`src/rtl/cpu_pkg.sv`:
```
`default_nettype none
// ============================================================================
//  Module      : cpu_pkg
//  Description : Shared definitions for the mode-1 CPU: field widths,
//                opcode encodings and the sequencer state encoding.
//                The ALU imports the same opcode constants.
//  Revision    : 1.0 - initial release
// ============================================================================
package cpu_pkg;

    // Field widths
    localparam int c_OPC_W  = 3;
    localparam int c_OPND_W = 5;
    localparam int c_DATA_W = 8;
    localparam int c_PC_W   = 4;

    // Opcodes, instruction bits [7:5]
    localparam logic [c_OPC_W-1:0] c_OP_ADD = 3'b000;
    localparam logic [c_OPC_W-1:0] c_OP_SUB = 3'b001;
    localparam logic [c_OPC_W-1:0] c_OP_MUL = 3'b010;
    localparam logic [c_OPC_W-1:0] c_OP_AND = 3'b011;
    localparam logic [c_OPC_W-1:0] c_OP_OR  = 3'b100;
    localparam logic [c_OPC_W-1:0] c_OP_XOR = 3'b101;
    localparam logic [c_OPC_W-1:0] c_OP_LDI = 3'b110;
    localparam logic [c_OPC_W-1:0] c_OP_HLT = 3'b111;

    // Sequencer states
    typedef enum logic [2:0] {
        ST_IDLE    = 3'd0,
        ST_FETCH   = 3'd1,
        ST_DECODE  = 3'd2,
        ST_EXEC    = 3'd3,
        ST_ADVANCE = 3'd4,
        ST_HALT    = 3'd5
    } state_e;

endpackage
`default_nettype wire

```
`src/rtl/seq_timeout.sv`:
```
`default_nettype none
// ============================================================================
//  Module      : seq_timeout
//  Description : ALU wait watchdog. While inactive the counter is held at
//                the load value; while active it counts down to zero and
//                then reports expiry. Expiry is qualified by i_active, so it
//                clears as soon as the FSM leaves EXEC.
//  Ports       : clock, reset_n  - clock / async active-low reset
//                i_active        - FSM is in EXEC
//                i_load_val      - cycles-to-expiry minus one
//                o_expired       - last permitted EXEC cycle without ready
//  Revision    : 1.0 - initial release
// ============================================================================
module seq_timeout (
    input  logic       clock,
    input  logic       reset_n,
    input  logic       i_active,
    input  logic [7:0] i_load_val,
    output logic       o_expired
);

    logic [7:0] r_cnt_q;
    logic [7:0] w_cnt_d;

    always_comb begin
        w_cnt_d = r_cnt_q;
        if (!i_active) begin
            w_cnt_d = i_load_val;
        end else if (r_cnt_q != 8'd0) begin
            w_cnt_d = r_cnt_q - 8'd1;
        end
    end

    always_ff @(posedge clock or negedge reset_n) begin
        if (!reset_n) begin
            r_cnt_q <= 8'd0;
        end else begin
            r_cnt_q <= w_cnt_d;
        end
    end

    assign o_expired = i_active && (r_cnt_q == 8'd0);

endmodule
`default_nettype wire

```
`src/rtl/cpu_sequencer.sv`:
```
`default_nettype none
// ============================================================================
//  Module      : cpu_sequencer
//  Description : Fetch/decode/execute controller. Latches instructions from
//                the PC/ROM block, runs ALU ops through a valid/ready
//                handshake, holds the accumulator and pulses pc_ena once per
//                retired non-HLT instruction.
//  Ports       : clock, reset_n         - clock / async active-low reset
//                start, run, clear      - control (clear has top priority)
//                instr_in, pc_in        - instruction and PC from PC/ROM
//                pc_ena                 - PC advance pulse
//                alu_valid/op/a/b       - ALU request
//                alu_ready, alu_result  - ALU response
//                acc_out, ir_out, ir_pc - accumulator, IR, IR fetch PC
//                instr_count            - retired instructions (mod 256)
//                busy, halted, error    - status
//  Revision    : 1.0 - initial release
// ============================================================================
module cpu_sequencer
    import cpu_pkg::*;
#(
    parameter int ALU_TIMEOUT = 15
) (
    input  logic                clock,
    input  logic                reset_n,
    input  logic                start,
    input  logic                run,
    input  logic                clear,
    input  logic [c_DATA_W-1:0] instr_in,
    input  logic [c_PC_W-1:0]   pc_in,
    output logic                pc_ena,
    output logic                alu_valid,
    output logic [c_OPC_W-1:0]  alu_op,
    output logic [c_DATA_W-1:0] alu_a,
    output logic [c_DATA_W-1:0] alu_b,
    input  logic                alu_ready,
    input  logic [c_DATA_W-1:0] alu_result,
    output logic [c_DATA_W-1:0] acc_out,
    output logic [c_DATA_W-1:0] ir_out,
    output logic [c_PC_W-1:0]   ir_pc,
    output logic [c_DATA_W-1:0] instr_count,
    output logic                busy,
    output logic                halted,
    output logic                error
);

    // Counter reaches zero on the ALU_TIMEOUT-th EXEC cycle.
    localparam logic [7:0] c_TIMEOUT_LOAD = 8'(ALU_TIMEOUT - 1);

    state_e              r_state_q, w_state_d;
    logic [c_DATA_W-1:0] r_acc_q,   w_acc_d;
    logic [c_DATA_W-1:0] r_ir_q,    w_ir_d;
    logic [c_PC_W-1:0]   r_ir_pc_q, w_ir_pc_d;
    logic [c_DATA_W-1:0] r_count_q, w_count_d;
    logic                r_error_q, w_error_d;

    logic [c_OPC_W-1:0]  w_opcode;
    logic [c_OPND_W-1:0] w_operand;
    logic                w_in_exec;
    logic                w_expired;

    assign w_opcode  = r_ir_q[c_DATA_W-1 -: c_OPC_W];
    assign w_operand = r_ir_q[c_OPND_W-1:0];
    assign w_in_exec = (r_state_q == ST_EXEC);

    seq_timeout u_timeout (
        .clock      (clock),
        .reset_n    (reset_n),
        .i_active   (w_in_exec),
        .i_load_val (c_TIMEOUT_LOAD),
        .o_expired  (w_expired)
    );

    always_comb begin
        w_state_d = r_state_q;
        w_acc_d   = r_acc_q;
        w_ir_d    = r_ir_q;
        w_ir_pc_d = r_ir_pc_q;
        w_count_d = r_count_q;
        w_error_d = r_error_q;

        if (clear) begin
            // Abandons any outstanding ALU request; ir/ir_pc are kept as debug history.
            w_state_d = ST_IDLE;
            w_acc_d   = '0;
            w_count_d = '0;
            w_error_d = 1'b0;
        end else begin
            case (r_state_q)
                ST_IDLE: begin
                    if (start) begin
                        w_state_d = ST_FETCH;
                    end
                end
                ST_FETCH: begin
                    w_ir_d    = instr_in;
                    w_ir_pc_d = pc_in;
                    w_state_d = ST_DECODE;
                end
                ST_DECODE: begin
                    if (w_opcode == c_OP_HLT) begin
                        w_state_d = ST_HALT;
                    end else if (w_opcode == c_OP_LDI) begin
                        w_acc_d   = {{(c_DATA_W-c_OPND_W){1'b0}}, w_operand};
                        w_state_d = ST_ADVANCE;
                    end else begin
                        w_state_d = ST_EXEC;
                    end
                end
                ST_EXEC: begin
                    // A handshake on the final permitted cycle still wins over the timeout.
                    if (alu_ready) begin
                        w_acc_d   = alu_result;
                        w_state_d = ST_ADVANCE;
                    end else if (w_expired) begin
                        w_error_d = 1'b1;
                        w_state_d = ST_HALT;
                    end
                end
                ST_ADVANCE: begin
                    w_count_d = r_count_q + 8'd1;
                    w_state_d = run ? ST_FETCH : ST_IDLE;
                end
                ST_HALT: begin
                    w_state_d = ST_HALT;
                end
                default: begin
                    w_state_d = ST_IDLE;
                end
            endcase
        end
    end

    always_ff @(posedge clock or negedge reset_n) begin
        if (!reset_n) begin
            r_state_q <= ST_IDLE;
            r_acc_q   <= '0;
            r_ir_q    <= '0;
            r_ir_pc_q <= '0;
            r_count_q <= '0;
            r_error_q <= 1'b0;
        end else begin
            r_state_q <= w_state_d;
            r_acc_q   <= w_acc_d;
            r_ir_q    <= w_ir_d;
            r_ir_pc_q <= w_ir_pc_d;
            r_count_q <= w_count_d;
            r_error_q <= w_error_d;
        end
    end

    // Status and request strobes decode straight from the state register.
    assign pc_ena      = (r_state_q == ST_ADVANCE);
    assign alu_valid   = w_in_exec;
    assign busy        = (r_state_q != ST_IDLE) && (r_state_q != ST_HALT);
    assign halted      = (r_state_q == ST_HALT);

    assign alu_op      = w_opcode;
    assign alu_a       = r_acc_q;
    assign alu_b       = {{(c_DATA_W-c_OPND_W){1'b0}}, w_operand};
    assign acc_out     = r_acc_q;
    assign ir_out      = r_ir_q;
    assign ir_pc       = r_ir_pc_q;
    assign instr_count = r_count_q;
    assign error       = r_error_q;

endmodule
`default_nettype wire

```
`config.mk`:
```
export PLATFORM = ihp-sg13g2
export DESIGN_NAME = cpu_sequencer
export DESIGN_NICKNAME = d
export VERILOG_FILES = /design/src/rtl/cpu_pkg.sv /design/src/rtl/seq_timeout.sv /design/src/rtl/cpu_sequencer.sv
export SDC_FILE = /design/constraint.sdc
export NUM_CORES = 1
export LEC_CHECK = 0
export ABC_AREA = 0
export BUFFER_PORTS_ARGS = -buffer_cell sg13g2_buf_2
export CAP_MARGIN = 10
export CORE_MARGIN = 17
export CORE_UTILIZATION = 48
export CTS_BUF_LIST = sg13g2_buf_2
export CTS_CLUSTER_DIAMETER = 100
export CTS_CLUSTER_SIZE = 7
export DETAILED_ROUTE_END_ITERATION = 12
export PLACE_DENSITY = 0.92
export SLEW_MARGIN = 20
export SYNTH_ARGS = -nofsm -noshare
export SYNTH_HDL_FRONTEND = slang
export SYNTH_HIERARCHICAL = 1
export SYNTH_SLANG_ARGS = --single-unit
```
`constraint.sdc`:
```
create_clock -name clock -period 1.1 [get_ports clock]
set_input_delay 0 -clock clock [delete_from_list [all_inputs] [get_ports clock]]
set_output_delay 0 -clock clock [all_outputs]
set_load 0.03 [all_outputs]
```
==> key figures, run 1 <==
Run status
  – Status: complete, but fails checks
  – Violations in the final reports: setup timing

Critical path
  – CP most frequent cell: sg13g2_a21o_1
  – Crit Path Max Fanout: 2
  – Nature of the critical path endpoint: flip-flop
  – Worst Setup Path Type: reg -> reg
  – Launch point of the worst path: u_timeout/r_cnt_q[5]$_DFFE_PN0P_
  – Element type at the critical path start: flip-flop
  – Worst flop-to-flop path endpoint: r_state_q[0]$_DFFE_PN0P_
  – Chain of cells forming the critical path: nor4_2, and2_2, and2_1, nor2b_2, a21o_1, a21oi_2, a21o_1
  – Cell depth of the worst flop-to-flop path: 7
  – Required time worst endpoint: 1.24 ns
  – Startpoint of the most critical register-to-register path: u_timeout/r_cnt_q[5]$_DFFE_PN0P_
  – FF-to-FF setup slack: -0.02 ns
  – CP max stage delay: 0.20 ns
  – CP max stage cell: sg13g2_dfrbpq_2
  – Data arrival time of the critical path: 1.25 ns
  – CP Capture Point: r_state_q[0]$_DFFE_PN0P_

Pwr
  – Combinational cell fraction of total power: 39.2%
  – Cell-internal power: 3.54 mW
  – Peak supply drop: 7570 uV
  – Portion of total power attributed to the clock network: 9.0%
  – PD cells: 1030 nW/um^2
  – Flop pwr share: 51.7%
  – Switching power share of the total: 32.7%
  – Switching component of the power: 1.72 mW
  – Leakage dissipation: 210 nW
  – Overall Power: 5.26 mW

STA
  – Slack of the critical path: -0.0172 ns
  – Worst Clk Skew: 0.0193 ns
  – RSZ-0062 raised after global routing: yes
  – Fin crit share: 102%
  – Max-fanout violation count: 0
  – Top achievable clock speed: 895 MHz
  – Hold Slack: 0.0615 ns
  – Endpoints failing setup: 1
  – Final number of max-transition violations: 0
  – Final period demand of the worst path: 1.12 ns
  – Final hold violation count: 0
  – Relative slew slack: 91.2%
  – Transition at the pin with the smallest max-transition slack: 0.222 ns

Drt
  – Routed vias/inst: 5.59
  – Antenna-violating nets left: 0
  – DRT Wirelength: 8570 um
  – Drt first pass iters: 4
  – Total vias in the final route: 1900
  – Routed wirelength normalized by instance count: 25.2 um
  – Residual DRC count: 0
  – Number of violations reported at the end of detailed-routing iteration 0: 189

Floorplanning
  – Core Rows: 23
  – Core outline area: 7800 um^2
  – Starting Density: 50.1%
  – Chip Width: 124 um
  – Area enclosed by the die boundary: 15400 um^2
  – I/O Pins: 78
  – Tap Count: 0
  – Chip height: 124 um

Worst hold path
  – Number of cells traversed by the worst hold path: 5
  – Class of the tightest hold or removal check: in -> reg

Global route
  – Global-route wire length before repair: 13100 um
  – GR Layer Usage Metal4: 0%
  – Number of global-route vias before repair: 1934
  – Initial antenna violation count: 0
  – Tot GR Track Use: 7.80%
  – Metal2 usage: 22.3%
  – Most congested layer reported by global routing: Metal2
  – Maximum number of pins on one net before global-route repair: 9
  – Metal3 track utilization from global routing: 10.4%
  – Total congestion overflow: 0

Synth
  – Area leader, netlist: sg13g2_dfrbpq_1
  – Syn avg cell area: 17.4 um^2
  – Top cells by area, synth: sg13g2_dfrbpq_1, sg13g2_mux2_1, sg13g2_buf_1
  – Main combinational cell family by area after synthesis: simple AND/OR/NAND/NOR gates
  – Fraction of synthesized area in multiplexers: 11.6%
  – Area share of the largest cell type after synthesis: 50.1%
  – Flip-flop and latch count after synthesis: 40
  – Netlist area before placement: 3910 um^2
  – Top flip-flop cell by instance count after synthesis: sg13g2_dfrbpq_1
  – Cell count after synthesis: 225
  – Simple-gate share of the synthesized area: 19.5%
  – Warnings from Yosys: 4
  – Share of the synthesized area in compound gates (AO/OA/AOI/OAI): 7.29%
  – Share of the synthesized netlist area taken by xor and xnor gates: 2.97%
  – Fraction of the yosys area taken by sequential cells: 50.1%
  – Post-synth cell types: 32

Final layout
  – Fraction of the core area covered by cells at the end of the flow: 65.3%
  – Number of filler cells placed in the layout: 362
  – Final nets: 368
  – Design area: 5090 um^2
  – Post-synthesis to final-layout area growth: 30.3%
  – Cell Count, Final, Fillers Out: 340
  – Commonest cells after routing, fill and taps aside: sg13g2_buf_2, sg13g2_dfrbpq_1, sg13g2_mux2_1
  – Proportion of layout cells with a drive suffix above 1: 32.4%
  – Leading cell type in the layout, fill and taps excluded: sg13g2_buf_2
  – Diode count: 0

Placed design
  – Port Buffers: 74
  – Instance area at placement: 4650 um^2
  – Post-placement cell count: 311
  – Last weighted congestion value of the routability-driven placer: 0.516
  – Detailed placer's ending HPWL: 6310 um

Clock tree
  – CTS tree: built
  – Max Buffers Root-to-Sink: 2
  – Cts bufs inserted: 9
  – Post-CTS clock slew at the launch and capture registers of the worst setup and hold paths: 0.07 ns
  – Clock latency on the worst-skew pair: 0.26 ns
  – Clock root buffer: sg13g2_buf_2
  – H-tree depth: 3
  – Number of sinks driven by the clock tree: 40

Flow run
  – Count of maximum capacitance violations: 0
## layout make-up
cell class              instances  area, um^2  share of cell area [%]
clock buffers                   9        81.6                    1.60
inverters                      12        76.2                    1.50
multi-input cells             143        1640                    32.2
flip-flops and latches         40        1970                    38.6
tie cells                      11        79.8                    1.57
repair buffers                125        1250                    24.6
## metrics by stage
stage	setup slack, ns	setup TNS [ns]
2_1_floorplan	-0.0380	-0.0736
3_3_place_gp	0.0739	0
3_5_place_dp	0.0636	0
4_1_cts	0.0104	0
5_1_grt	-0.0629	-0.247
6_report	-0.0172	-0.0172
## sequential cells by signal, summed over array words and instances, names as in the netlist
signal / flops
error: 1
r_state_q: 3
u_timeout/r_cnt_q: 8
acc_out: 8
ir_out: 8
ir_pc: 4
instr_count: 8
## critical path, delay by kind of cell (launching register included)
family | cells | cell delay [ns]
AO/OA/AOI/OAI | 3 | 0.30
flip-flops | 1 | 0.20
AND/OR/NAND/NOR | 4 | 0.49
## per-layer routing
layer,wire (um),vias up,part of all wire [%]
Metal1,-,990,-
Metal2,4970,872,58
Metal3,3330,38,39
Metal4,259,0,3.0
Metal5,0,-,0
## power by group through the flow
stage	registers [mW]	clock network (mW)	logic [mW]
finish	2.72	0.475	2.07
global route	2.76	0.548	2.20
CTS	2.70	0.473	1.98
detailed placement	2.73	0	1.94
global placement	2.71	0	1.90
floorplan	2.98	0	1.07
## logic make-up after synthesis
kind of cell / Yosys count
buffers and inverters: 40
other: 2
AND/OR/NAND/NOR: 82
XOR/XNOR: 8
AO/OA/AOI/OAI: 28
flip-flops: 40
multiplexers: 25
## repair_timing
item,4_1_cts,5_1_grt
resized for setup,1,14
setup endpoints to repair,1,13
hold buffers,18,0
setup buffers,0,2
pin swaps,0,5
hold endpoints to repair,18,0
gates cloned,0,0
## cell usage after synthesis (all sizes together), types with 2 or more instances
master,instances
xnor2,8
a221oi,2
buf,28
or4,2
inv,12
nand2b,5
nand2,17
a21oi,8
and2,10
nor4,5
nand3,5
a21o,4
nand3b,2
mux2,25
a22oi,3
nor2b,6
dfrbpq,40
nor3,8
or3,3
nor2,17
o21ai,11
## how the worst min path moves through the flow
stage	from	to	slack (ns)
after CTS	start	r_state_q[0]$_DFFE_PN0P_	0.05
after global routing	start	r_state_q[0]$_DFFE_PN0P_	0.04
final	start	r_state_q[0]$_DFFE_PN0P_	0.06
after floorplan	reset_n	acc_out[0]$_DFFE_PN0P_	0.1
after global placement	reset_n	ir_pc[2]$_DFFE_PN0P_	0.17
after detailed placement	reset_n	ir_pc[2]$_DFFE_PN0P_	0.17
Power figures use the tool's default switching activity.
==> run 2: changes to the inputs <==
--- a/config.mk
+++ b/config.mk
@@ -15,6 +15,7 @@
 export CTS_CLUSTER_SIZE = 7
 export DETAILED_ROUTE_END_ITERATION = 12
 export PLACE_DENSITY = 0.92
+export SKIP_LAST_GASP = 1
 export SLEW_MARGIN = 20
 export SYNTH_ARGS = -nofsm -noshare
 export SYNTH_HDL_FRONTEND = slang
==> run 2 against run 1 <==
Compared with the run above: the run still ends with setup timing unresolved; first-iteration DRC count fell by 5.3%; sequential cell count did not move; cell area did not move; routed wire length did not move; via count barely moved; die area did not move; non-clock buffer count did not move; clock-buffer cell count did not move; critical endpoint unchanged.
==> key figures, run 2 (synthesized netlist as in run 1, its figures left out) <==
STA
  – Final number of max-transition violations: 0 (unchanged)
  – Top achievable clock speed: 895 MHz (unchanged)
  – Max-fanout violation count: 0 (unchanged)
  – Endpoints failing setup: 1 (unchanged)
  – Final period demand of the worst path: 1.12 ns (about the same)
  – Total negative slack: -0.0172 ns (about the same)
  – Worst Clk Skew: 0.0193 ns (about the same)
  – Slack of the critical path: -0.0172 ns (about the same)
  – Fin crit share: 102% (about the same)
  – RSZ-0062 raised after global routing: yes (unchanged)
  – Relative slew slack: 91.2% (about the same)
  – Final hold violation count: 0 (unchanged)
  – Transition at the pin with the smallest max-transition slack: 0.222 ns (about the same)

Floorplanning
  – Starting Density: 50.1% (unchanged)
  – I/O Pins: 78 (unchanged)
  – Chip height: 124 um (unchanged)
  – Tap Count: 0 (unchanged)
  – Area enclosed by the die boundary: 15400 um^2 (unchanged)
  – Chip Width: 124 um (unchanged)
  – Core Rows: 23 (unchanged)
  – Core outline area: 7800 um^2 (unchanged)

Pwr
  – Peak supply drop: 7580 uV (was 7570 uV)
  – PD cells: 1030 nW/um^2 (about the same)
  – Leakage dissipation: 210 nW (unchanged)

Run status
  – Violations in the final reports: setup timing (unchanged)
  – Status: complete, but fails checks (unchanged)

Clock tree
  – Clock latency on the worst-skew pair: 0.26 ns (about the same)
  – Post-CTS clock slew at the launch and capture registers of the worst setup and hold paths: 0.07 ns (about the same)
  – Max Buffers Root-to-Sink: 2 (unchanged)
  – Number of sinks driven by the clock tree: 40 (unchanged)
  – Clock root buffer: sg13g2_buf_2 (unchanged)
  – H-tree depth: 3 (unchanged)
  – CTS tree: built (unchanged)
  – Cts bufs inserted: 9 (unchanged)

Critical path
  – Required time worst endpoint: 1.24 ns (about the same)
  – Element type at the critical path start: flip-flop (unchanged)
  – Cell depth of the worst flop-to-flop path: 7 (unchanged)
  – Nature of the critical path endpoint: flip-flop (unchanged)
  – Data arrival time of the critical path: 1.25 ns (about the same)
  – Worst Setup Path Type: reg -> reg (unchanged)
  – Crit Path Max Fanout: 2 (unchanged)

Final layout
  – Number of filler cells placed in the layout: 362 (unchanged)
  – Commonest cells after routing, fill and taps aside: sg13g2_buf_2, sg13g2_dfrbpq_1, sg13g2_mux2_1 (unchanged)
  – Fraction of the core area covered by cells at the end of the flow: 65.3% (unchanged)
  – Final nets: 368 (unchanged)
  – Post-synthesis to final-layout area growth: 30.3% (unchanged)
  – Diode count: 0 (unchanged)
  – Leading cell type in the layout, fill and taps excluded: sg13g2_buf_2 (unchanged)
  – Proportion of layout cells with a drive suffix above 1: 32.4% (unchanged)

Drt
  – Wl on Metal2: 4980 um (was 4970 um)
  – Metal3 Routed Length: 3330 um (about the same)
  – Residual DRC count: 0 (unchanged)
  – Number of violations reported at the end of detailed-routing iteration 0: 179 (was 189)
  – DRT Wirelength: 8570 um (unchanged)
  – Drt first pass iters: 4 (unchanged)
  – Routed vias/inst: 5.59 (about the same)
  – Routed wirelength normalized by instance count: 25.2 um (unchanged)
  – Total vias in the final route: 1901 (was 1900)
  – Routed wl Metal4: 259 um (unchanged)
  – Antenna-violating nets left: 0 (unchanged)

Placed design
  – Detailed placer's ending HPWL: 6310 um (unchanged)
  – Port Buffers: 74 (unchanged)
  – Last weighted congestion value of the routability-driven placer: 0.516 (unchanged)

Global route
  – Initial antenna violation count: 0 (unchanged)
  – Global-route wire length before repair: 13100 um (unchanged)
  – Total congestion overflow: 0 (unchanged)
  – Number of global-route vias before repair: 1934 (unchanged)
  – Tot GR Track Use: 7.80% (unchanged)
  – Maximum number of pins on one net before global-route repair: 9 (unchanged)

Flow run
  – Count of maximum capacitance violations: 0 (unchanged)

Worst hold path
  – Number of cells traversed by the worst hold path: 5 (unchanged)
  – Class of the tightest hold or removal check: in -> reg (unchanged)
==> run 2: cell counts in the layout (fill, tap and decap cells not counted) <==
No cell type changed its count.
==> run 2: cell type report <==
type | count | area [um^2] | area share [%]
multi-input combinational | 143 | 1640 | 32.2
tie | 11 | 79.8 | 1.57
sequential | 40 | 1970 | 38.6
timing repair buffer | 125 | 1250 | 24.6
inverter | 12 | 76.2 | 1.50
clock buffer | 9 | 81.6 | 1.60
==> run 2: report_power, final <==
| part | internal [mW] | switching (mW) |
|---|---|---|
| registers | 2.49 | 0.230 |
| clock network | 0.161 | 0.313 |
| logic | 0.889 | 1.18 |
| total | 3.54 | 1.72 |
==> run 2: per-stage QoR <==
stage,instances,total power [mW],area [um^2],setup WS (ns),hold slack [ns]
after floorplan,234,4.05,3990,-0.0380,0.0956
after global placement,311,4.61,4650,0.0739,0.169
after detailed placement,311,4.67,4650,0.0636,0.171
after CTS,338,5.15,5020,0.0104,0.0471
after global routing,340,5.51,5090,-0.0629,0.0407
final,340,5.26,5090,-0.0172,0.0615
==> run 2: final timing paths <==
| check | startpoint | slack (ns) | end |
|---|---|---|---|
| max | u_timeout/r_cnt_q[5]$_DFFE_PN0P_ | -0.02 | r_state_q[0]$_DFFE_PN0P_ |
| min | start | 0.06 | r_state_q[0]$_DFFE_PN0P_ |
| max reg2reg | u_timeout/r_cnt_q[5]$_DFFE_PN0P_ | -0.02 | r_state_q[0]$_DFFE_PN0P_ |
| min reg2reg | error$_DFFE_PN0P_ | 0.30 | error$_DFFE_PN0P_ |
| max in group asynchronous | reset_n | 0.36 | acc_out[7]$_DFFE_PN0P_ |
| min in group asynchronous | reset_n | 0.28 | ir_pc[2]$_DFFE_PN0P_ |
==> run 2: layer usage <==
metal,part of all wire [%],GRT usage [%]
Metal5,0,0
Metal4,3.0,0
Metal3,39,10.4
Metal2,58,22.3
==> run 2: repair_timing <==
action	4_1_cts	5_1_grt
endpoints found under the hold margin	18	0
hold buffers	18	0
setup buffers	0	2
setup endpoints to repair	1	13
pin swaps	0	4
gates resized for setup	1	14
==> run 2: critical path, cell delays in order (launching register included) <==
cell and delay, ns:
sg13g2_dfrbpq_2 0.20, sg13g2_nor4_2 0.17, sg13g2_and2_2 0.16, sg13g2_and2_1 0.11, sg13g2_nor2b_2 0.05, sg13g2_a21o_1 0.13
sg13g2_a21oi_2 0.06, sg13g2_a21o_1 0.11
